--- config.mk ---
export PLATFORM = asap7
export DESIGN_NAME = alu_arbiter_flat
export DESIGN_NICKNAME = d
export VERILOG_FILES = /design/src/rtl/alu_pkg.sv /design/src/rtl/alu_arbiter_if.sv /design/src/rtl/alu.sv /design/src/rtl/alu_arbiter.sv /design/src/flat_wrapper.sv
export SDC_FILE = /design/constraint.sdc
export NUM_CORES = 1
export LEC_CHECK = 0
export BUFFER_PORTS_ARGS = -buffer_cell BUFx2_ASAP7_75t_R
export CELL_PAD_IN_SITES_DETAIL_PLACEMENT = 0
export CELL_PAD_IN_SITES_GLOBAL_PLACEMENT = 2
export CORE_MARGIN = 1
export CORE_UTILIZATION = 37
export CORNER = WC
export DETAILED_ROUTE_END_ITERATION = 8
export PLACE_DENSITY = 0.92
export SYNTH_ARGS = -nofsm -noshare
export SYNTH_HDL_FRONTEND = slang
export SYNTH_SLANG_ARGS = --single-unit
--- constraint.sdc ---
# times in ps, capacitances in fF
create_clock -name clk -period 1480 [get_ports clk]
set_input_delay 296 -clock clk [delete_from_list [all_inputs] [get_ports clk]]
set_output_delay 296 -clock clk [all_outputs]
set_load 0.5 [all_outputs]
--- src/rtl/alu_pkg.sv ---
// Shared types for the ALU arbiter slice.
//   alu_op_e    : 4-bit ALU control codes (unlisted codes behave as ADD)
//   arb_state_e : occupancy of the one-entry output register
package alu_pkg;

    typedef enum logic [3:0] {
        ALU_AND = 4'b0000,
        ALU_OR  = 4'b0001,
        ALU_ADD = 4'b0010,
        ALU_XOR = 4'b0011,
        ALU_SUB = 4'b0110
    } alu_op_e;

    typedef enum logic {
        ST_EMPTY = 1'b0,
        ST_FULL  = 1'b1
    } arb_state_e;

endpackage

--- src/rtl/alu_arbiter_if.sv ---
// Handshake bundle between two requesters, the arbiter and one result consumer.
//   reqN_valid/ready/in1/in2/ctrl : request port N (N = 0, 1)
//   rsp_valid/ready/id/result/zero/sign : registered response port
// Modports: slave = arbiter side, master = requester/consumer side.
interface alu_arbiter_if #(
    parameter int REG_WIDTH = 32
);
    logic                 req0_valid, req0_ready;
    logic [REG_WIDTH-1:0] req0_in1, req0_in2;
    logic [3:0]           req0_ctrl;
    logic                 req1_valid, req1_ready;
    logic [REG_WIDTH-1:0] req1_in1, req1_in2;
    logic [3:0]           req1_ctrl;
    logic                 rsp_valid, rsp_ready;
    logic                 rsp_id;
    logic [REG_WIDTH-1:0] rsp_result;
    logic                 rsp_zero, rsp_sign;

    modport slave (
        input  req0_valid, req0_in1, req0_in2, req0_ctrl,
        input  req1_valid, req1_in1, req1_in2, req1_ctrl,
        input  rsp_ready,
        output req0_ready, req1_ready,
        output rsp_valid, rsp_id, rsp_result, rsp_zero, rsp_sign
    );

    modport master (
        output req0_valid, req0_in1, req0_in2, req0_ctrl,
        output req1_valid, req1_in1, req1_in2, req1_ctrl,
        output rsp_ready,
        input  req0_ready, req1_ready,
        input  rsp_valid, rsp_id, rsp_result, rsp_zero, rsp_sign
    );
endinterface

--- src/rtl/alu.sv ---
// Combinational ALU.
//   in1, in2 : signed operands (two's complement, so add/sub are sign-agnostic)
//   ctrl     : operation code; any code not listed in alu_op_e adds
//   result   : operation result, wraps modulo 2^REG_WIDTH
//   zero     : result is all zeros
//   sign     : result MSB
module alu
    import alu_pkg::*;
#(
    parameter int REG_WIDTH = 32
) (
    input  logic [REG_WIDTH-1:0] in1,
    input  logic [REG_WIDTH-1:0] in2,
    input  logic [3:0]           ctrl,
    output logic [REG_WIDTH-1:0] result,
    output logic                 zero,
    output logic                 sign
);

    always_comb begin
        result = in1 + in2;
        case (ctrl)
            ALU_AND: result = in1 & in2;
            ALU_OR:  result = in1 | in2;
            ALU_XOR: result = in1 ^ in2;
            ALU_SUB: result = in1 - in2;
            default: result = in1 + in2;
        endcase
    end

    assign zero = (result == '0);
    assign sign = result[REG_WIDTH-1];

endmodule

--- src/rtl/alu_arbiter.sv ---
// Two-requester round-robin front end for a shared ALU with a one-entry
// registered output (one-cycle latency, full throughput).
//   clk, rst_n : clock, asynchronous active-low reset
//   bus        : alu_arbiter_if.slave (request ports 0/1, response port)
//   grant_cnt0/1 : saturating per-requester accept counters, present only
//                  when ALU_ARB_STATS_EN is defined
module alu_arbiter
    import alu_pkg::*;
#(
    parameter int REG_WIDTH = 32
) (
    input  logic        clk,
    input  logic        rst_n,
    alu_arbiter_if.slave bus
`ifdef ALU_ARB_STATS_EN
    ,
    output logic [15:0] grant_cnt0,
    output logic [15:0] grant_cnt1
`endif
);

    arb_state_e           state, state_nxt;
    logic                 last_gnt;   // requester granted at the last accept
    logic                 pick;       // requester that would win this cycle
    logic                 cap;
    logic                 accept;
    logic [REG_WIDTH-1:0] alu_in1, alu_in2, alu_res;
    logic [3:0]           alu_ctrl;
    logic                 alu_zero, alu_sign;

    // Capacity gated by rst_n so both readys drop the moment reset asserts.
    assign cap = rst_n && ((state == ST_EMPTY) || bus.rsp_ready);

    // Ready is driven from the arbitration result alone: an idle cycle
    // still offers ready to requester 0, so no port waits on its own valid.
    assign pick = (bus.req0_valid && bus.req1_valid) ? ~last_gnt : bus.req1_valid;

    assign bus.req0_ready = cap && !pick;
    assign bus.req1_ready = cap &&  pick;

    assign accept = (bus.req0_ready && bus.req0_valid) ||
                    (bus.req1_ready && bus.req1_valid);

    assign alu_in1  = pick ? bus.req1_in1  : bus.req0_in1;
    assign alu_in2  = pick ? bus.req1_in2  : bus.req0_in2;
    assign alu_ctrl = pick ? bus.req1_ctrl : bus.req0_ctrl;

    alu #(.REG_WIDTH(REG_WIDTH)) u_alu (
        .in1    (alu_in1),
        .in2    (alu_in2),
        .ctrl   (alu_ctrl),
        .result (alu_res),
        .zero   (alu_zero),
        .sign   (alu_sign)
    );

    always_ff @(posedge clk or negedge rst_n) begin
        if (!rst_n) state <= ST_EMPTY;
        else        state <= state_nxt;
    end

    always_comb begin
        state_nxt = state;
        case (state)
            ST_EMPTY: if (accept) state_nxt = ST_FULL;
            ST_FULL: begin
                if (accept)             state_nxt = ST_FULL;
                else if (bus.rsp_ready) state_nxt = ST_EMPTY;
            end
            default: state_nxt = ST_EMPTY;
        endcase
    end

    assign bus.rsp_valid = (state == ST_FULL);

    // Output register loads only on accept, so a stalled result holds.
    always_ff @(posedge clk or negedge rst_n) begin
        if (!rst_n) begin
            bus.rsp_result <= '0;
            bus.rsp_zero   <= 1'b0;
            bus.rsp_sign   <= 1'b0;
            bus.rsp_id     <= 1'b0;
            last_gnt       <= 1'b1;   // requester 0 wins first contention
        end else if (accept) begin
            bus.rsp_result <= alu_res;
            bus.rsp_zero   <= alu_zero;
            bus.rsp_sign   <= alu_sign;
            bus.rsp_id     <= pick;
            last_gnt       <= pick;
        end
    end

`ifdef ALU_ARB_STATS_EN
    always_ff @(posedge clk or negedge rst_n) begin
        if (!rst_n) begin
            grant_cnt0 <= '0;
            grant_cnt1 <= '0;
        end else if (accept) begin
            if (!pick && grant_cnt0 != 16'hFFFF) grant_cnt0 <= grant_cnt0 + 16'd1;
            if ( pick && grant_cnt1 != 16'hFFFF) grant_cnt1 <= grant_cnt1 + 16'd1;
        end
    end
`endif

endmodule

--- src/flat_wrapper.sv ---
// flat-port wrapper written by rule: the top's interface ports become plain ports
module alu_arbiter_flat import alu_pkg::*;
#(
    parameter int REG_WIDTH = 32
)
  (clk, rst_n, bus_req0_valid, bus_req0_in1, bus_req0_in2, bus_req0_ctrl, bus_req1_valid, bus_req1_in1, bus_req1_in2, bus_req1_ctrl, bus_rsp_ready, bus_req0_ready, bus_req1_ready, bus_rsp_valid, bus_rsp_id, bus_rsp_result, bus_rsp_zero, bus_rsp_sign);
  alu_arbiter_if #(.REG_WIDTH(REG_WIDTH)) bus_i ();
  input  logic clk;
  input  logic rst_n;
  input wire logic [$bits(bus_i.req0_valid)-1:0] bus_req0_valid;
  input wire logic [$bits(bus_i.req0_in1)-1:0] bus_req0_in1;
  input wire logic [$bits(bus_i.req0_in2)-1:0] bus_req0_in2;
  input wire logic [$bits(bus_i.req0_ctrl)-1:0] bus_req0_ctrl;
  input wire logic [$bits(bus_i.req1_valid)-1:0] bus_req1_valid;
  input wire logic [$bits(bus_i.req1_in1)-1:0] bus_req1_in1;
  input wire logic [$bits(bus_i.req1_in2)-1:0] bus_req1_in2;
  input wire logic [$bits(bus_i.req1_ctrl)-1:0] bus_req1_ctrl;
  input wire logic [$bits(bus_i.rsp_ready)-1:0] bus_rsp_ready;
  output wire logic [$bits(bus_i.req0_ready)-1:0] bus_req0_ready;
  output wire logic [$bits(bus_i.req1_ready)-1:0] bus_req1_ready;
  output wire logic [$bits(bus_i.rsp_valid)-1:0] bus_rsp_valid;
  output wire logic [$bits(bus_i.rsp_id)-1:0] bus_rsp_id;
  output wire logic [$bits(bus_i.rsp_result)-1:0] bus_rsp_result;
  output wire logic [$bits(bus_i.rsp_zero)-1:0] bus_rsp_zero;
  output wire logic [$bits(bus_i.rsp_sign)-1:0] bus_rsp_sign;
  assign bus_i.req0_valid = bus_req0_valid;
  assign bus_i.req0_in1 = bus_req0_in1;
  assign bus_i.req0_in2 = bus_req0_in2;
  assign bus_i.req0_ctrl = bus_req0_ctrl;
  assign bus_i.req1_valid = bus_req1_valid;
  assign bus_i.req1_in1 = bus_req1_in1;
  assign bus_i.req1_in2 = bus_req1_in2;
  assign bus_i.req1_ctrl = bus_req1_ctrl;
  assign bus_i.rsp_ready = bus_rsp_ready;
  assign bus_req0_ready = bus_i.req0_ready;
  assign bus_req1_ready = bus_i.req1_ready;
  assign bus_rsp_valid = bus_i.rsp_valid;
  assign bus_rsp_id = bus_i.rsp_id;
  assign bus_rsp_result = bus_i.rsp_result;
  assign bus_rsp_zero = bus_i.rsp_zero;
  assign bus_rsp_sign = bus_i.rsp_sign;
  alu_arbiter #(.REG_WIDTH(REG_WIDTH)) u_core (.clk(clk), .rst_n(rst_n), .bus(bus_i));
endmodule
# Word level (Yosys, flattened, before mapping)
# Index checks and enable logic that the tools add are counted.
[word_totals]
ff_bits = 37
word_cells = 36
out_inout_bits = 38
input_bits = 141
[classes]
bitwise = 5
add_sub_neg = 2
muxes = 9
n_reduce_logical = 11
eq_ne = 3
[ops]
columns = ["operator", "n"]
rows = [
  ["32-bit one-hot mux with 4 select lines", 1],
  ["32-bit two-way mux", 2],
  ["32-bit adder", 1],
  ["32-bit bitwise AND", 1],
  ["32-bit zero test", 1],
  ["32-bit OR", 1],
  ["32-bit subtractor", 1],
  ["32-bit XOR", 1],
  ["1-bit logical AND", 6],
  ["4-bit by 1-bit equality test with 1-bit output, second input constant", 1],
  ["4-bit by 2-bit equality test with 1-bit output, second input constant", 1],
  ["4-bit by 3-bit equality test with 1-bit output, second input constant", 1],
  ["4-bit zero test", 1],
  ["1-bit two-way mux", 4],
  ["4-bit two-way mux", 1],
  ["1-bit logical OR", 2],
  ["1-bit NOT", 2],
  ["1-bit one-hot mux with 2 select lines", 1],
  ["1-bit zero test", 1],
]

# Logic depth before layout (Yosys ltp)
# Gate-level depths: netlist of the first run.
[depth]
depth_word = 8
mapped_depth = 21
depth_no_buf = 17

# Modules after synthesis
# A second synthesis of the first run with hierarchy kept.
[unflattened]
cells_unflattened = 1088
hier_area_um2 = 122.851
[modules_own_cells]
columns = ["mod", "seq_area_each_um2", "cells_each", "instances", "area_each_um2"]
rows = [
  ["alu", 0.000, 763, 1, 82.290],
  ["alu_arbiter", 14.026, 325, 1, 40.562],
]

# Worst setup path before layout of the first run
# OpenSTA, ideal clock, no wires.
[synth_timing]
path_type = "in2reg"
from = "input port bus_req0_valid"
to = "register, netlist name u_core.bus.rsp_zero"
t_arrival_ps = 1319.0
setup_slack_ps = 122.5
path_stages = 20
cell_sequence = "BUFx4f -> AO21x2 -> BUFx3 -> BUFx3 -> BUFx2 -> BUFx2 -> AO21x1 -> NOR2x1 -> FAx1 -> OA21x2 -> OA33x2 -> OAI21x1 -> AOI211x1 -> OA211x2 -> OR5x1 -> OR5x1 -> OR5x1 -> OR5x1 -> OR5x1 -> OAI21x1"
[synth_between]
elab_chain_len = 6
[synth_lines]
columns = ["item", "line_no", "source"]
rows = [
  ["start, declared", "flat_wrapper.sv:10", "input wire logic [$bits(bus_i.req0_valid)-1:0] bus_req0_valid;"],
  ["1-bit logical AND", "alu_arbiter.sv:36", "assign pick = (bus.req0_valid && bus.req1_valid) ? ~last_gnt : bus.req1_valid;"],
  ["1-bit two-way mux", "alu_arbiter.sv:36", ""],
  ["32-bit two-way mux (tied with other cells)", "alu_arbiter.sv:44", "assign alu_in1 = pick ? bus.req1_in1 : bus.req0_in1;"],
  ["32-bit adder (tied with other cells)", "-", ""],
  ["32-bit one-hot mux with 4 select lines or 1-bit logical AND (tied branches)", "alu.sv:22, alu_arbiter.sv:41", ""],
  ["32-bit zero test or 1-bit logical OR (tied branches)", "alu.sv:31, alu_arbiter.sv:41", ""],
]
# Several ways; a longest one is shown, not always the timed one.
# A chain may end at the register's enable or synchronous reset.

# Worst setup path after layout of the first run
[layout_timing]
from = "input port bus_req1_valid"
to = "register, netlist name u_core.bus.rsp_zero"
[layout_between]
elab_chain_len = 6
[layout_lines]
columns = ["item", "line_no", "source"]
rows = [
  ["start, declared", "flat_wrapper.sv:14", "input wire logic [$bits(bus_i.req1_valid)-1:0] bus_req1_valid;"],
  ["1-bit logical AND", "alu_arbiter.sv:36", ""],
  ["1-bit two-way mux", "alu_arbiter.sv:36", ""],
  ["32-bit two-way mux (tied with other cells)", "alu_arbiter.sv:44", ""],
  ["32-bit adder (tied with other cells)", "-", ""],
  ["32-bit one-hot mux with 4 select lines or 1-bit logical AND (tied branches)", "alu.sv:22, alu_arbiter.sv:41", ""],
  ["32-bit zero test or 1-bit logical OR (tied branches)", "alu.sv:31, alu_arbiter.sv:41", ""],
]
# Several ways; a longest one is shown, not always the timed one.

==> results of run 1 <==
## worst max-delay path: stages
cell and delay, ps:
BUFx2 25, INVx1 36, AO21x2 84, BUFx6f 63
BUFx6f 59, AOI21x1 57, OR4x1 92, OR5x1 96
AND3x1 35, OR4x1 96, AND5x1 68, OR4x1 67
AO31x2 38, AND4x1 30, OR3x1 43, OR5x1 70
OR5x1 79, OAI21x1 15
## synth_stat cells, types with 13 or more instances
library cell	number	area, um2
AND2x2	87	7.611
AND3x1	66	5.774
AND4x1	33	3.368
AND5x1	22	2.566
AO21x1	157	13.73
AO221x1	19	2.770
AO22x1	15	1.968
AOI211x1	17	2.974
AOI21x1	61	7.115
BUFx2	80	5.832
BUFx3	13	1.137
DFFASRHQNx1	36	13.65
INVx1	65	2.843
MAJx2	17	2.231
NAND2x1	75	6.561
NOR2x1	55	4.811
OA211x2	68	7.932
OA21x2	71	7.246
OA31x2	17	3.718
OAI21x1	24	2.799
OR2x2	23	2.012
OR3x1	58	5.074
OR4x1	36	3.674
OR5x1	25	2.916
XNOR2x2	49	7.859
XOR2x2	25	4.010
## stage by stage
stage | util [%] | cell area (um2)
after global routing | 41.35 | 158.4
after detailed placement | 41.15 | 157.7
after floorplan | - | 145.8
after global placement | 41.15 | 157.7
after CTS | 41.35 | 158.4
final | 41.35 | 158.4
## report_power, final
group	leakage, uW	total, uW	switching, uW	internal (uW)
clock	0.0134	14.6	7.13	7.49
sequential	0.0931	37.9	5.25	32.5
combinational	1.52	186	92.8	91.4
## path summary, 6_finish.rpt
path | from | to | slack (ps) | depth (start not counted)
min reg2reg | u_core.bus.rsp_valid | u_core.bus.rsp_valid | 88 | 1
max in group asynchronous | rst_n | u_core.last_gnt | 1074 | 2
max | bus_req1_valid | u_core.bus.rsp_zero | 163 | 18
min | u_core.bus.rsp_valid | u_core.bus.rsp_valid | 88 | 1
max reg2reg | u_core.last_gnt | u_core.bus.rsp_zero | 223 | 17
min in group asynchronous | rst_n | u_core.bus.rsp_sign | 225 | 1
## state kept, by name (all words and copies together), names as in the netlist
register / flops
u_core.bus.rsp_zero: 1
u_core.bus.rsp_sign: 1
u_core.last_gnt: 1
u_core.bus.rsp_valid: 1
u_core.bus.rsp_result: 31
u_core.bus.rsp_id: 1
## layer usage
| metal | vias up | wire length, um | part of all wire (%) |
|---|---|---|---|
| M1 | 5090 | - | - |
| M2 | 7384 | 1868 | 43 |
| M3 | 998 | 1833 | 43 |
| M4 | 124 | 490 | 11 |
| M5 | 0 | 114 | 2.6 |
| M6 | 0 | 0 | 0 |
| M7 | - | 0 | 0 |
## logic make-up (layout without fill, tap and decap cells)
group | Yosys count | in the layout | synth area share, %
xor gates and xnor gates | 74 | 74 | 8.228
other | 1 | 36 | 0.03032
and+or+nand+nor | 498 | 498 | 32.75
adders and majority gates | 18 | 18 | 1.688
DFF | 36 | 36 | 9.461
buffers and inverters | 165 | 280 | 7.369
AOI/OAI and AO/OA | 492 | 492 | 40.47
## layout make-up
type	count	area, um2	area share, %
multi-input cells	1082	119.9	75.69
repair buffers	206	15.32	9.671
flip-flops and latches	36	13.65	8.613
well taps	144	4.199	2.650
inverters	67	2.989	1.886
tie cells	36	1.575	0.9938
clock buffers	7	0.7873	0.4969
==> run metrics, run 1 <==
WL per Instance 2.729 um; port bufs 178; Die ar. 472.8 um2; H-Tree Depth 2; Synth Cell Area 144.2 um2; Die Wd 21.74 um; final-report max-slew violation count 0; Layout Cells excl Fill 1578; fin crit period 1317 ps; GP Congestion 0.6248; TritonRoute pass-1 iters 4; Final #Nets 1576; Initial DRC Count 477; Top FF cell, synth DFFASRHQNx1; Final Setup Violations 0; critical path fanouts, max 37; CP arrival 1363 ps; Initial Util 37.64%; GRT M4 Usage 2.982%; GR Util M2 27.91%; hold_ws 88.10 ps; MaxCap Viol Count 0; number of cell rows 72; Clock Skew 5.107 ps; CTS sink count 36; Crit Path Class primary input to flip-flop; Placed Instances 1571; core area 383.2 um2; class of the worst hold path flip-flop to flip-flop; most frequent cells in the layout BUFx2 (200), AO21x1 (157), AND2x2 (87); FILL cells 2084; most used routing layer M2; Worst setup EP type flip-flop; Cells after Synth 1284; grt M3 use 18.55%; first-pass GRT wire length 6.484 mm; GRT overflow 0; final worst-path cycle share 88.96%; final wirelength 4.307 mm; Clk pin slew, worst setup/hold paths 32 ps; Detail Placement HPWL 3.549 mm; final setup margin 163.4 ps; Layout Area Growth over Synthesis 9.845%; Yosys cell types 45; RSZ-0062 raised after global routing no; post-CTS setup buffers 0; layout cell share with drive strength beyond 1 41.98%; Setup WS pre-CTS 85.41 ps; sequential-to-total area share from yosys stat 9.461%; synth warn 1; worst path required time 1527 ps; clock tree buffer depth 2; Vias/cell 8.616; kind of start point of the critical path primary input; DRC Markers 0; CTS tree built; Final Hold Viols 0; # hold bufs at CTS 0; vias in the first global route 11.66k; die height 21.74 um; total leakage power 1.627 uW; post-layout power 238.2 uW; clk root buf BUFx4; Async SR Flop Fraction 100.0%; commonest non-fill, non-tap cell in the layout BUFx2; Least-Margin Pin Slew 230.8 ps; Worst slew margin 27.89%; Seq cells post-synth 36; Post-Syn Area per Cell 0.1123 um2; vias 13.60k; Pwr per Cell Area 1503 nW/um2; VDD IR max 451.7 uV; GRT Overall Usage 10.51%; status completed; post_cts resized 0; I/O pin count 179; Antenna Cells 0; total CTS buffers 5; Final ANT Viol Nets 0; setup TNS 0 ps; fmax 0.7595 GHz; latest clock arrival within the worst-skew pair 79 ps; largest net degree at the start of global routing 47
No activity file was read; power rests on OpenSTA's default activity.
==> inputs of run 2 (changes only) <==
--- a/config.mk
+++ b/config.mk
@@ -12,6 +12,7 @@
 export CORE_UTILIZATION = 37
 export CORNER = WC
 export DETAILED_ROUTE_END_ITERATION = 8
+export MAX_ROUTING_LAYER = M5
 export PLACE_DENSITY = 0.92
 export SYNTH_ARGS = -nofsm -noshare
 export SYNTH_HDL_FRONTEND = slang
==> run 2 against run 1 <==
Compared with the run above: non-clock buffer count is 1 higher; critical endpoint unchanged; sequential power about the same; sequential cell count stayed put; worst hold slack better by 0.39 ps; clock skew is 0.56 ps lower; die area stayed put.
==> run metrics, run 2 (same netlist as run 1, synthesis figures left out) <==
status completed; GP Congestion 0.7033; critical path's largest stage delay 155 ps; Final #Nets 1577; Final Setup Violations 0; TritonRoute pass-1 iters 6; post_cts resized 0; Final ANT Viol Nets 0; vias in the first global route 11.67k; setup TNS 0 ps; CP arrival 1374 ps; Antenna Cells 0; MaxCap Viol Count 0; final wirelength 4.327 mm; GRT overflow 0; Layout Area Growth over Synthesis 9.896%; post-layout power 238.3 uW; first-pass GRT wire length 6.478 mm; most frequent CP cell OR5x1; Hold Path Origin u_core.bus.rsp_result[23]; Detail Placement HPWL 3.548 mm; final-report max-slew violation count 0; # hold bufs at CTS 0; H-Tree Depth 2; clock tree buffer depth 2; Crit Path Class primary input to flip-flop; Die Wd 21.74 um; die height 21.74 um; Cell Chain, Critical Path BUFx2 -> BUFx2 -> OA211x2 -> AO21x1 -> OR5x1 -> OR5x1 -> AND3x1 -> OR4x1 -> AND5x1 -> OR4x1 -> AO31x2 -> AND4x1 -> OR3x1 -> OR5x1 -> OR5x1 -> OAI21x1; critical path fanouts, max 46; Least-Margin Pin Slew 238.8 ps; M2 WL 1.886 mm; Worst setup EP type flip-flop; Routed M3 length 1.872 mm; RSZ-0062 raised after global routing no; clk root buf BUFx4; Initial DRC Count 426; DRC Markers 0; port bufs 178; Die ar. 472.8 um2; Vias/cell 8.563; Final Hold Viols 0; Critical path origin bus_req1_valid; Clk pin slew, worst setup/hold paths 31 ps; post-CTS setup buffers 0; most frequent cells in the layout BUFx2 (201), AO21x1 (157), AND2x2 (87); worst path required time 1526 ps; WL per Instance 2.740 um; total leakage power 1.627 uW; Largest Register u_core.bus.rsp_result; commonest non-fill, non-tap cell in the layout BUFx2; layout cell share with drive strength beyond 1 42.02%; number of cell rows 72; fmax 0.7529 GHz; max reg flops 31; largest net degree at the start of global routing 47; GRT Overall Usage 13.70%; DR WL M4 471 um; CTS sink count 36; core area 383.2 um2; Reg-to-Reg Start u_core.last_gnt; Initial Util 37.64%; VDD IR max 436.6 uV; CTS tree built; Max Used Layer M5; class of the worst hold path flip-flop to flip-flop; Pwr per Cell Area 1504 nW/um2; total CTS buffers 5; Clock Skew 4.550 ps; kind of start point of the critical path primary input; Worst slew margin 25.36%; latest clock arrival within the worst-skew pair 79 ps; critical path's slowest cell OR5x1; I/O pin count 179; fin crit period 1328 ps; vias 13.52k; final worst-path cycle share 89.75%
==> run 2: cell type report <==
| cell class | count | area (um2) |
|---|---|---|
| Inverter | 67 | 2.989 |
| Tap cell | 144 | 4.199 |
| Multi-Input combinational cell | 1082 | 119.9 |
| Fill cell | 2150 | 224.6 |
| Clock buffer | 7 | 0.7873 |
| Tie cell | 36 | 1.575 |
| Timing Repair Buffer | 207 | 15.40 |
| Sequential cell | 36 | 13.65 |
==> run 2: report_power, final <==
part,switching (uW),internal (uW)
Sequential,5.28,32.5
Clock,7.14,7.49
Combinational,92.9,91.4
==> run 2: metal layers <==
metal	track usage, %	vias to the layer above
M7	-	-
M6	-	0
M5	1.744	0
M4	2.664	110
M3	18.90	956
M2	28.09	7363
M1	-	5092
==> run 2: worst paths after layout <==
check	to	slack (ps)	cells after the start
min in group asynchronous	u_core.bus.rsp_sign	212	1
worst min-delay path	u_core.bus.rsp_result[23]	88	1
worst min register to register	u_core.bus.rsp_result[23]	88	1
worst max-delay path	u_core.bus.rsp_zero	152	16
max in group asynchronous	u_core.last_gnt	1075	2
worst max register to register	u_core.bus.rsp_zero	222	16
==> run 2: metrics by stage <==
step	setup slack, ps	utilization [%]	hold slack (ps)	std cells	area [um2]
after global placement	86.24	41.16	86.94	1572	157.7
after CTS	169.6	41.37	88.71	1579	158.5
after detailed placement	79.87	41.16	88.88	1572	157.7
final	151.7	41.37	88.50	1579	158.5
after global routing	139.1	41.37	92.10	1579	158.5
after floorplan	122.5	-	79.13	1319	145.8
==> run 2: worst max-delay path, delay by kind of cell <==
family | cells | cell delay (ps)
simple gates | 10 | 758
compound gates | 4 | 195
buf+inv | 2 | 108
==> inputs of run 3 (changes only) <==
--- a/config.mk
+++ b/config.mk
@@ -5,15 +5,16 @@
 export SDC_FILE = /design/constraint.sdc
 export NUM_CORES = 1
 export LEC_CHECK = 0
-export BUFFER_PORTS_ARGS = -buffer_cell BUFx2_ASAP7_75t_R
+export ABC_CLOCK_PERIOD_IN_PS = 1480
 export CELL_PAD_IN_SITES_DETAIL_PLACEMENT = 0
 export CELL_PAD_IN_SITES_GLOBAL_PLACEMENT = 2
 export CORE_MARGIN = 1
-export CORE_UTILIZATION = 37
+export CORE_UTILIZATION = 41
 export CORNER = WC
 export DETAILED_ROUTE_END_ITERATION = 8
+export DONT_BUFFER_PORTS = 1
 export MAX_ROUTING_LAYER = M5
-export PLACE_DENSITY = 0.92
+export PLACE_DENSITY = 0.93
 export SYNTH_ARGS = -nofsm -noshare
 export SYNTH_HDL_FRONTEND = slang
 export SYNTH_SLANG_ARGS = --single-unit
==> run 3 against run 2 <==
Compared with the run above: critical path depth increased by 1; utilization increased by 0.17 points; via count decreased by 5.3%; first-iteration DRC count decreased by 8.5%; sequential power decreased by 2%; sequential share of layout area increased by 0.83 points; clock-buffer cell count unchanged; power decreased by 6.9%; sequential cell count unchanged; critical path type unchanged; critical endpoint unchanged.
==> run metrics, run 3 (same netlist as run 1, synthesis figures left out) <==
Vias/cell 9.234; CTS sink count 36; Final #Nets 1389; Detail Placement HPWL 3.281 mm; most frequent cells in the layout AO21x1 (157), AND2x2 (87), NAND2x1 (75); die height 20.76 um; port bufs 0; DRC Markers 0; Worst setup EP type flip-flop; TritonRoute pass-1 iters 4; fin crit period 1300 ps; largest net degree at the start of global routing 58; MaxCap Viol Count 0; number of cell rows 69; RSZ-0062 raised after global routing no; Clk pin slew, worst setup/hold paths 34 ps; Crit Path Class primary input to flip-flop; CP arrival 1349 ps; kind of start point of the critical path primary input; Die ar. 430.8 um2; latest clock arrival within the worst-skew pair 81 ps; grt M3 use 19.26%; max reg flops 31; post-CTS setup buffers 0; GP Congestion 0.6479; Final Hold Viols 0; Cell Chain, Critical Path INVx1 -> AO21x2 -> BUFx5 -> BUFx5 -> AOI21x1 -> OR4x1 -> OR5x1 -> AND3x1 -> OR4x1 -> AND5x1 -> OR4x1 -> AO31x2 -> AND4x1 -> OR3x1 -> OR5x1 -> OR5x1 -> OAI21x1; WL per Instance 2.917 um; Final Setup Violations 0; Pwr per Cell Area 1535 nW/um2; combinational group share of total power 76.4%; fmax 0.7692 GHz; H-Tree Depth 2; Initial Util 41.44%; setup TNS 0 ps; clock group share of total power 6.8%; Least-Margin Pin Slew 210.0 ps; Largest Register u_core.bus.rsp_result; worst path required time 1529 ps; total CTS buffers 5; final worst-path cycle share 87.84%; Top delay family on crit path simple AND/OR/NAND/NOR gates; Antenna Cells 0; GRT overflow 0; critical path fanouts, max 57; Worst slew margin 34.36%; core area 348.1 um2; clk root buf BUFx4; final wirelength 4.043 mm; Psw 99.62 uW; critical path's largest stage delay 101 ps; commonest non-fill, non-tap cell in the layout AO21x1; P_int 120.9 uW; class of the worst hold path flip-flop to flip-flop; FILL cells 1855; post-layout power 221.9 uW; GRT Overall Usage 14.03%; I/O pin count 179; critical path's slowest cell BUFx5; status completed; share of power burned in registers 16.8%; final-report max-slew violation count 0; GRT M4 Usage 2.842%; CP bufs+invs 3; Initial DRC Count 390; Layout Area Growth over Synthesis 0.2427%; vias in the first global route 10.79k; vias 12.80k; Final ANT Viol Nets 0; CTS tree built; post_cts resized 0; GR Util M2 28.50%; most used routing layer M2; total leakage power 1.446 uW; first-pass GRT wire length 6.002 mm; layout cell share with drive strength beyond 1 33.33%; Clock Skew 4.943 ps; VDD IR max 381.5 uV; Die Wd 20.76 um; switching portion of total power 44.89%; # hold bufs at CTS 0; clock tree buffer depth 2
[run 3: area by class of cell]
type                            count  area [um2]  share of cell area [%]
Multi-Input combinational cell   1082       119.9                   82.94
Sequential cell                    36       13.65                   9.438
Tap cell                          138       4.024                   2.783
Inverter                           67       2.989                   2.067
Timing Repair Buffer               19       1.589                   1.099
Tie cell                           36       1.575                   1.089
Clock buffer                        7      0.7582                  0.5244
Clock inverter                      1     0.08748                 0.06050
[run 3: worst paths after layout]
| kind | from | to | slack (ps) | cells after the start |
|---|---|---|---|---|
| worst max-delay path | bus_req1_valid | u_core.bus.rsp_zero | 180 | 17 |
| worst min-delay path | u_core.bus.rsp_zero | u_core.bus.rsp_zero | 83 | 1 |
| worst max register to register | u_core.last_gnt | u_core.bus.rsp_zero | 192 | 16 |
| worst min register to register | u_core.bus.rsp_zero | u_core.bus.rsp_zero | 83 | 1 |
| max in group asynchronous | rst_n | u_core.last_gnt | 1262 | 0 |
| min in group asynchronous | rst_n | u_core.bus.rsp_result[29] | 177 | 0 |
[run 3: power groups by stage]
stage / combinational, uW / sequential, uW / clock (uW)
CTS: 169 / 37.5 / 15.7
finish: 169 / 37.3 / 15.1
global route: 178 / 37.9 / 16.2
global placement: 167 / 38.0 / 0
detailed placement: 169 / 38.0 / 0
floorplan: 153 / 37.4 / 0
[run 3: layer usage]
metal | wire length [um] | part of all wire [%]
M7 | 0 | 0
M2 | 1721 | 43
M5 | 117 | 2.9
M3 | 1751 | 43
M6 | 0 | 0
M4 | 453 | 11
[run 3: per-stage QoR]
step                setup slack (ps)  hold WS, ps  std cells  utilization (%)  cell area (um2)
finish                         179.9        82.98       1386            41.54            144.6
global route                   155.0        87.09       1386            41.54            144.6
CTS                            194.4        83.70       1386            41.54            144.6
detailed placement             100.7        84.09       1378            41.30            143.7
global placement               104.0        84.86       1378            41.30            143.7
floorplan                      122.5        79.13       1319                -            145.8
